### config.mk
export PLATFORM = asap7
export DESIGN_NAME = mul4_fitness_sequencer
export DESIGN_NICKNAME = d
export VERILOG_FILES = /design/src/rtl/mul4_eval_pkg.sv /design/src/rtl/mul4_lfsr64.sv /design/src/rtl/mul4_fitness_sequencer.sv
export SDC_FILE = /design/constraint.sdc
export NUM_CORES = 2
export LEC_CHECK = 0
export ABC_AREA = 1
export BUFFER_PORTS_ARGS = -buffer_cell BUFx2_ASAP7_75t_R
export CELL_PAD_IN_SITES_DETAIL_PLACEMENT = 1
export CELL_PAD_IN_SITES_GLOBAL_PLACEMENT = 2
export CORE_MARGIN = 1
export CORE_UTILIZATION = 35
export CORNER = WC
export CTS_BUF_LIST = BUFx2_ASAP7_75t_R BUFx4_ASAP7_75t_R BUFx8_ASAP7_75t_R
export DETAILED_ROUTE_END_ITERATION = 10
export GPL_ROUTABILITY_DRIVEN = 0
export GPL_TIMING_DRIVEN = 0
export PLACE_DENSITY = 0.78
export SETUP_SLACK_MARGIN = 10.0
export SYNTH_ARGS = -nofsm -noshare
export SYNTH_HDL_FRONTEND = slang
export SYNTH_SLANG_ARGS = --single-unit
### constraint.sdc
# times in ps, capacitances in fF
create_clock -name clk -period 2120 [get_ports clk]
set_input_delay 424 -clock clk [delete_from_list [all_inputs] [get_ports clk]]
set_output_delay 424 -clock clk [all_outputs]
set_load 1 [all_outputs]
### src/rtl/mul4_eval_pkg.sv
// Shared types, constants and the golden 32x32 multiply used to grade
// a candidate mul4 individual.
package mul4_eval_pkg;

   typedef enum logic [1:0] {
      IDLE = 2'd0,
      RUN  = 2'd1,
      DONE = 2'd2
   } eval_state_t;

   localparam logic [63:0] LFSR_MASK   = 64'hD800_0000_0000_0000;
   localparam logic [15:0] NO_MISMATCH = 16'hFFFF;

   function automatic logic [63:0] golden_mul4(input logic [15:0] a1,
                                               input logic [15:0] a0,
                                               input logic [15:0] b1,
                                               input logic [15:0] b0);
      logic [63:0] op_a;
      logic [63:0] op_b;
      op_a = {32'd0, a1, a0};
      op_b = {32'd0, b1, b0};
      return op_a * op_b;
   endfunction

endpackage

### src/rtl/mul4_lfsr64.sv
// 64-bit Galois right-shift LFSR supplying operand sets; a zero seed is
// replaced by 1 so the register can never lock up in the all-zero state.
module mul4_lfsr64
   import mul4_eval_pkg::*;
(
   input  logic        clk,
   input  logic        rst,
   input  logic        load,
   input  logic        enable,
   input  logic [63:0] seed,
   output logic [63:0] state
);

   logic [63:0] lfsr_d;
   logic [63:0] lfsr_q;

   // Next LFSR value: load has priority over stepping.
   always_comb begin
      lfsr_d = lfsr_q;
      if (load) begin
         lfsr_d = (seed == 64'd0) ? 64'd1 : seed;
      end else if (enable) begin
         lfsr_d = {1'b0, lfsr_q[63:1]} ^ (lfsr_q[0] ? LFSR_MASK : 64'd0);
      end else begin
         lfsr_d = lfsr_q;
      end
   end

   // LFSR register.
   always_ff @(posedge clk) begin
      if (rst) begin
         lfsr_q <= 64'd1;
      end else begin
         lfsr_q <= lfsr_d;
      end
   end

   assign state = lfsr_q;

endmodule

### src/rtl/mul4_fitness_sequencer.sv
// Drives pseudo-random operands into a combinational mul4 candidate, grades
// every 16-bit result word against the golden product and reports the score.
module mul4_fitness_sequencer
   import mul4_eval_pkg::*;
#(
   parameter int NUM_VECTORS = 64,
   parameter int SCORE_W     = 18
) (
   input  logic               clk,
   input  logic               rst,
   input  logic               start,
   input  logic               abort,
   input  logic [63:0]        seed,
   output logic [15:0]        a1,
   output logic [15:0]        a0,
   output logic [15:0]        b1,
   output logic [15:0]        b0,
   input  logic [15:0]        y3,
   input  logic [15:0]        y2,
   input  logic [15:0]        y1,
   input  logic [15:0]        y0,
   output logic               busy,
   output logic               done,
   output logic               aborted,
   output logic [SCORE_W-1:0] score,
   output logic               perfect,
   output logic [15:0]        first_mismatch
);

   if (NUM_VECTORS < 1 || NUM_VECTORS > 65535) begin : g_bad_num_vectors
      $error("NUM_VECTORS must lie in 1..65535");
   end
   if ((longint'(1) << SCORE_W) <= longint'(4) * longint'(NUM_VECTORS)) begin : g_bad_score_w
      $error("SCORE_W too narrow: 2**SCORE_W must exceed 4*NUM_VECTORS");
   end

   localparam logic [15:0]        LAST_IDX   = 16'(NUM_VECTORS - 1);
   localparam logic [SCORE_W-1:0] FULL_SCORE = SCORE_W'(4 * NUM_VECTORS);

   eval_state_t        state_d, state_q;
   logic [15:0]        idx_d, idx_q;
   logic [SCORE_W-1:0] score_d, score_q;
   logic [15:0]        fm_d, fm_q;
   logic               aborted_d, aborted_q;
   logic               perfect_d, perfect_q;
   logic               busy_d, busy_q;
   logic               done_d, done_q;

   logic               lfsr_load;
   logic               lfsr_en;
   logic [63:0]        lfsr_state;
   logic [63:0]        golden;
   logic [2:0]         match_cnt;
   logic [SCORE_W-1:0] score_sum;

   mul4_lfsr64 u_lfsr (
      .clk    (clk),
      .rst    (rst),
      .load   (lfsr_load),
      .enable (lfsr_en),
      .seed   (seed),
      .state  (lfsr_state)
   );

   assign golden    = golden_mul4(lfsr_state[63:48], lfsr_state[47:32],
                                  lfsr_state[31:16], lfsr_state[15:0]);
   assign match_cnt = 3'(y0 == golden[15:0])  + 3'(y1 == golden[31:16]) +
                      3'(y2 == golden[47:32]) + 3'(y3 == golden[63:48]);
   assign score_sum = score_q + SCORE_W'(match_cnt);

   // Sequencer next state; abort outranks both scoring and start in RUN.
   always_comb begin
      state_d   = state_q;
      idx_d     = idx_q;
      score_d   = score_q;
      fm_d      = fm_q;
      aborted_d = aborted_q;
      perfect_d = perfect_q;
      busy_d    = busy_q;
      done_d    = done_q;
      lfsr_load = 1'b0;
      lfsr_en   = 1'b0;
      case (state_q)
         IDLE, DONE: begin
            if (start) begin
               state_d   = RUN;
               lfsr_load = 1'b1;
               idx_d     = 16'd0;
               score_d   = '0;
               fm_d      = NO_MISMATCH;
               aborted_d = 1'b0;
               perfect_d = 1'b0;
               busy_d    = 1'b1;
               done_d    = 1'b0;
            end else begin
               state_d = state_q;
            end
         end
         RUN: begin
            lfsr_en = 1'b1;
            if (abort) begin
               state_d   = DONE;
               aborted_d = 1'b1;
               perfect_d = 1'b0;
               busy_d    = 1'b0;
               done_d    = 1'b1;
            end else begin
               score_d = score_sum;
               idx_d   = idx_q + 16'd1;
               if (match_cnt != 3'd4 && fm_q == NO_MISMATCH) begin
                  fm_d = idx_q;
               end else begin
                  fm_d = fm_q;
               end
               if (idx_q == LAST_IDX) begin
                  state_d   = DONE;
                  perfect_d = (score_sum == FULL_SCORE);
                  busy_d    = 1'b0;
                  done_d    = 1'b1;
               end else begin
                  state_d = RUN;
               end
            end
         end
         default: begin
            state_d = IDLE;
            busy_d  = 1'b0;
            done_d  = 1'b0;
         end
      endcase
   end

   // State and result registers.
   always_ff @(posedge clk) begin
      if (rst) begin
         state_q   <= IDLE;
         idx_q     <= 16'd0;
         score_q   <= '0;
         fm_q      <= NO_MISMATCH;
         aborted_q <= 1'b0;
         perfect_q <= 1'b0;
         busy_q    <= 1'b0;
         done_q    <= 1'b0;
      end else begin
         state_q   <= state_d;
         idx_q     <= idx_d;
         score_q   <= score_d;
         fm_q      <= fm_d;
         aborted_q <= aborted_d;
         perfect_q <= perfect_d;
         busy_q    <= busy_d;
         done_q    <= done_d;
      end
   end

   assign a1             = lfsr_state[63:48];
   assign a0             = lfsr_state[47:32];
   assign b1             = lfsr_state[31:16];
   assign b0             = lfsr_state[15:0];
   assign busy           = busy_q;
   assign done           = done_q;
   assign aborted        = aborted_q;
   assign score          = score_q;
   assign perfect        = perfect_q;
   assign first_mismatch = fm_q;

endmodule

==> metrics list <==
* Run status: finished with violations
- Violated checks: setup timing
* Die extent in x: 43.59 µm
- The min-delay analysis places its worst path in the category reg2reg.
- Total count of max-transition violations in the final report: 0
* Commonest non-fill, non-tap cell in the layout: INVx1
* Element type at the critical path end: register
- Of the total power, the share spent switching nets is 0.5248.
- Reg clk slew, reported paths: 24 ps
- Min Tclk post-route: 2325 ps
- Average instance area after synthesis: 0.1027 µm²
- Number of nets in the final layout: 7421
* Residual DRC count: 0
- Across all hold checks on the routed design, the worst slack comes to 103.1 ps.
* Total overflow reported by the global router: 0
* Filler instances: 11650
- No sink is reached through more buffers than the 2 on the longest clock path.
- Diodes inserted: 0
- In the synthesized netlist the dominant register cell turns out to be DFFHQNx1.
- The floorplan has 153 rows.
- Combinational group share of total power: 0.933
* Setup slack of the critical path after layout: -204.9 ps
- Syn Nets: 6902
- The critical path is of the reg2reg type.
- Cell area after synthesis: 605.3 µm²
* Detail Route Antenna Nets: 0
- For this design the top-level I/O count stands at 234.
- Seq pwr share: 0.038
- Across the whole layout, storage elements account for 35.09 µm².
* Setup repair after global routing missed its margin: yes
* Tot GR Track Use: 0.1280
- Adding up every negative setup slack in the final design gives -4716 ps.
- Summed over all layers, the routed wires come to 20.17 mm.
- After clock tree synthesis, the flow added hold-fix buffers numbering 0.
- Share of the yosys chip area belonging to registers: 0.05781
- The root buffer cell chosen for the clock tree is BUFx8.
- The total count of hold-check failures in the final report was 0.
* Count of routing violations after the opening detailed-route iteration: 1021
- The share of synthesized area in the top cell type comes to 0.2951.
- For hold timing, the worst endpoint is first_mismatch[11].
* Syn. warnings: 1
- Data on the critical path arrives at its endpoint at 2395 ps.
* Max-capacitance violation count: 0
- Initial DRT Pass Iterations: 4
- Fraction of registers with async set/reset: 0
- At the pin with the least slew margin, the transition time is 205.0 ps.
* Via count of the first global-routing pass: 45560
- Using the TritonRoute via totals, the vias-per-cell ratio works out to 6.971.
- From synthesis to final layout, the design area changed by 12.51%.
- Insertion delay to the later sink of the worst-skew pair: 94 ps
- The synthesized design spends more area on one cell type than any other, namely FAx1.
* Most frequent cells in the layout: INVx1 (1787), NOR2x1 (1098), FAx1 (875)
- Data on the critical path is required at its endpoint by 2190 ps.
- After legalization and detailed placement, the total HPWL measured 17.30 mm.
- Most frequent CP cell: FAx1
- Effective utilization at floorplan: 0.3529
- In this run the tightest slew margin relative to its limit is 0.3594.
* Count of cells along the worst register-to-register path: 47
- TritonCTS built the clock tree.
* Slowest stage cell on the critical path: FAx1
- TritonCTS created 17 clock buffers.
* Maximum single-stage delay on the critical path: 148 ps
* Slack of the worst reg-to-reg path: -205 ps
- The netlist uses 47 different library cells.
* Number of cells produced by synthesis: 5895
- Kind of start point of the critical path: register
- Entering global routing, the biggest net connects 17 pins.
* Area of the multi-input gates: 470.2 µm²
- Highest attainable clock frequency: 0.4301 GHz
* Die span in y: 43.59 µm
* Total net switching power: 864.7 µW
* Crit path max fanout: 6
- Largest voltage drop on the vdd net: 0.001959 V
- Counting flops and latches in the post-synthesis netlist gives 120.
- Setup violations remaining at the end of the flow were counted as 35.
- The worst register-to-register path begins at u_lfsr.state[15].
- In this run the most critical hold path is launched from first_mismatch[11].
- Vias after detailed routing: 47470
- The share of total power dissipated in the clock network is 0.029.
- Worst Clk Skew: 6.353 ps
- Pwr dens: 2419 mW/mm²
- First-pass GRT wire length: 29.18 mm
* Hold depth: 2
- In the finished design, the share of the clock period the worst path needs comes to 1.097.
- The endpoint identified for the worst register-to-register timing path is perfect.
- The clock net in this run drives a total of 120 sinks.
- Internal power comes to 774.6 µW.
- In the final layout, the share of cells above drive strength 1 is 0.2742.
* Total Die Area: 0.001900 mm²
- Number of levels in the clock H-tree: 4
- Top area cells in the synthesized netlist: FAx1 (30%), NOR2x1 (16%), INVx1 (13%), XOR2x2 (8.6%), DFFHQNx1 (5.8%)
- Placeable core region: 0.001715 mm²
- Input and output buffers added on the ports amount to 233.
* Total leakage power: 8333 nW
- Dividing the detail-routed wire length by the instance count gives 2.962 µm.
==> registers in the layout, summed over array words and instances, names as in the netlist <==
register,count
aborted,1
busy,1
done,1
first_mismatch,16
idx_q,16
perfect,1
score,18
state_q,2
u_lfsr.state,64
==> power groups by stage <==
stage | Sequential [mW] | Clock (mW) | Combinational, mW
after detailed placement | 0.0650 | 0 | 1.43
after global placement | 0.0650 | 0 | 1.42
after floorplan | 0.0634 | 0 | 1.24
after CTS | 0.0622 | 0.0483 | 1.53
after global routing | 0.0625 | 0.0500 | 1.61
final | 0.0623 | 0.0483 | 1.54
==> cell families after synthesis <==
logic type,share of synthesized area
adders and majority gates,0.2959
and+or+nand+nor,0.2547
xor gates and xnor gates,0.09861
DFF,0.05781
buffers and inverters,0.1715
AOI/OAI and AO/OA,0.1214
==> synthesized netlist by cell type, types with 9 or more instances <==
library cell and instances:
AO22x1 19, OAI21x1 91, AO32x1 24, OA21x2 103
XNOR2x2 47, AO221x1 12, XOR2x2 323, OA211x2 21
AOI21x1 135, AND3x1 72, NOR3x1 11, AO21x1 204
OR4x1 11, AND4x1 11, NAND3x1 24, BUFx2 301
NAND2x1 152, DFFHQNx1 120, OA22x2 45, OR3x1 18
AND5x1 12, OR2x2 9, FAx1 875, INVx1 1834
AND2x2 231, NOR2x1 1124
==> layout make-up <==
class,count,share of cell area
Inverter,1842,0.1210
Multi-Input combinational cell,3624,0.6904
Sequential cell,120,0.05153
Buffer,306,0.05564
Clock inverter,14,0.002119
Clock buffer,17,0.004367
Tap cell,383,0.01640
Timing Repair Buffer,503,0.05853
==> per-layer routing <==
| metal | vias up | global-route usage | wire, µm |
|---|---|---|---|
| M2 | 28460 | 0.2970 | 7304 |
| M6 | 0 | 0 | 0 |
| M7 | - | 0 | 0 |
| M4 | 243 | 0.04160 | 2415 |
| M1 | 15930 | - | - |
| M5 | 0 | 0.01610 | 443 |
| M3 | 2838 | 0.2666 | 10010 |
==> timing repair <==
item | 4_1_cts | 5_1_grt
gates cloned | 1 | 2
setup buffers | 198 | 68
pin swaps | 216 | 84
endpoints found under the setup margin | 35 | 35
gates resized for setup | 549 | 50
==> worst max-delay path, delay by kind of cell (launching register included) <==
kind	cells	cell delay, ps
fa+ha+maj	9	766
buf+inv	14	464
compound gates	11	409
simple gates	10	372
xor+xnor	3	158
flops	1	105
==> metrics by stage <==
step / std cells / utilization / power [mW] / worst slack, ps / area, µm²
2_1_floorplan: 5895 / - / 1.303 / 10.19 / 607.4
3_3_place_gp: 6511 / 0.3705 / 1.482 / -565.3 / 635.5
3_5_place_dp: 6511 / 0.3705 / 1.492 / -583.5 / 635.5
4_1_cts: 6739 / 0.3927 / 1.643 / -185.0 / 673.7
5_1_grt: 6809 / 0.3970 / 1.727 / -287.3 / 681.0
6_report: 6809 / 0.3970 / 1.648 / -204.9 / 681.0
==> how the worst max path moves through the flow <==
stage | endpoint | startpoint
2_1_floorplan | perfect | u_lfsr.state[4]
3_3_place_gp | perfect | u_lfsr.state[18]
3_5_place_dp | perfect | u_lfsr.state[61]
4_1_cts | perfect | u_lfsr.state[9]
5_1_grt | perfect | u_lfsr.state[20]
6_report | perfect | u_lfsr.state[15]
Note: power is estimated with default switching activity, not from simulation.
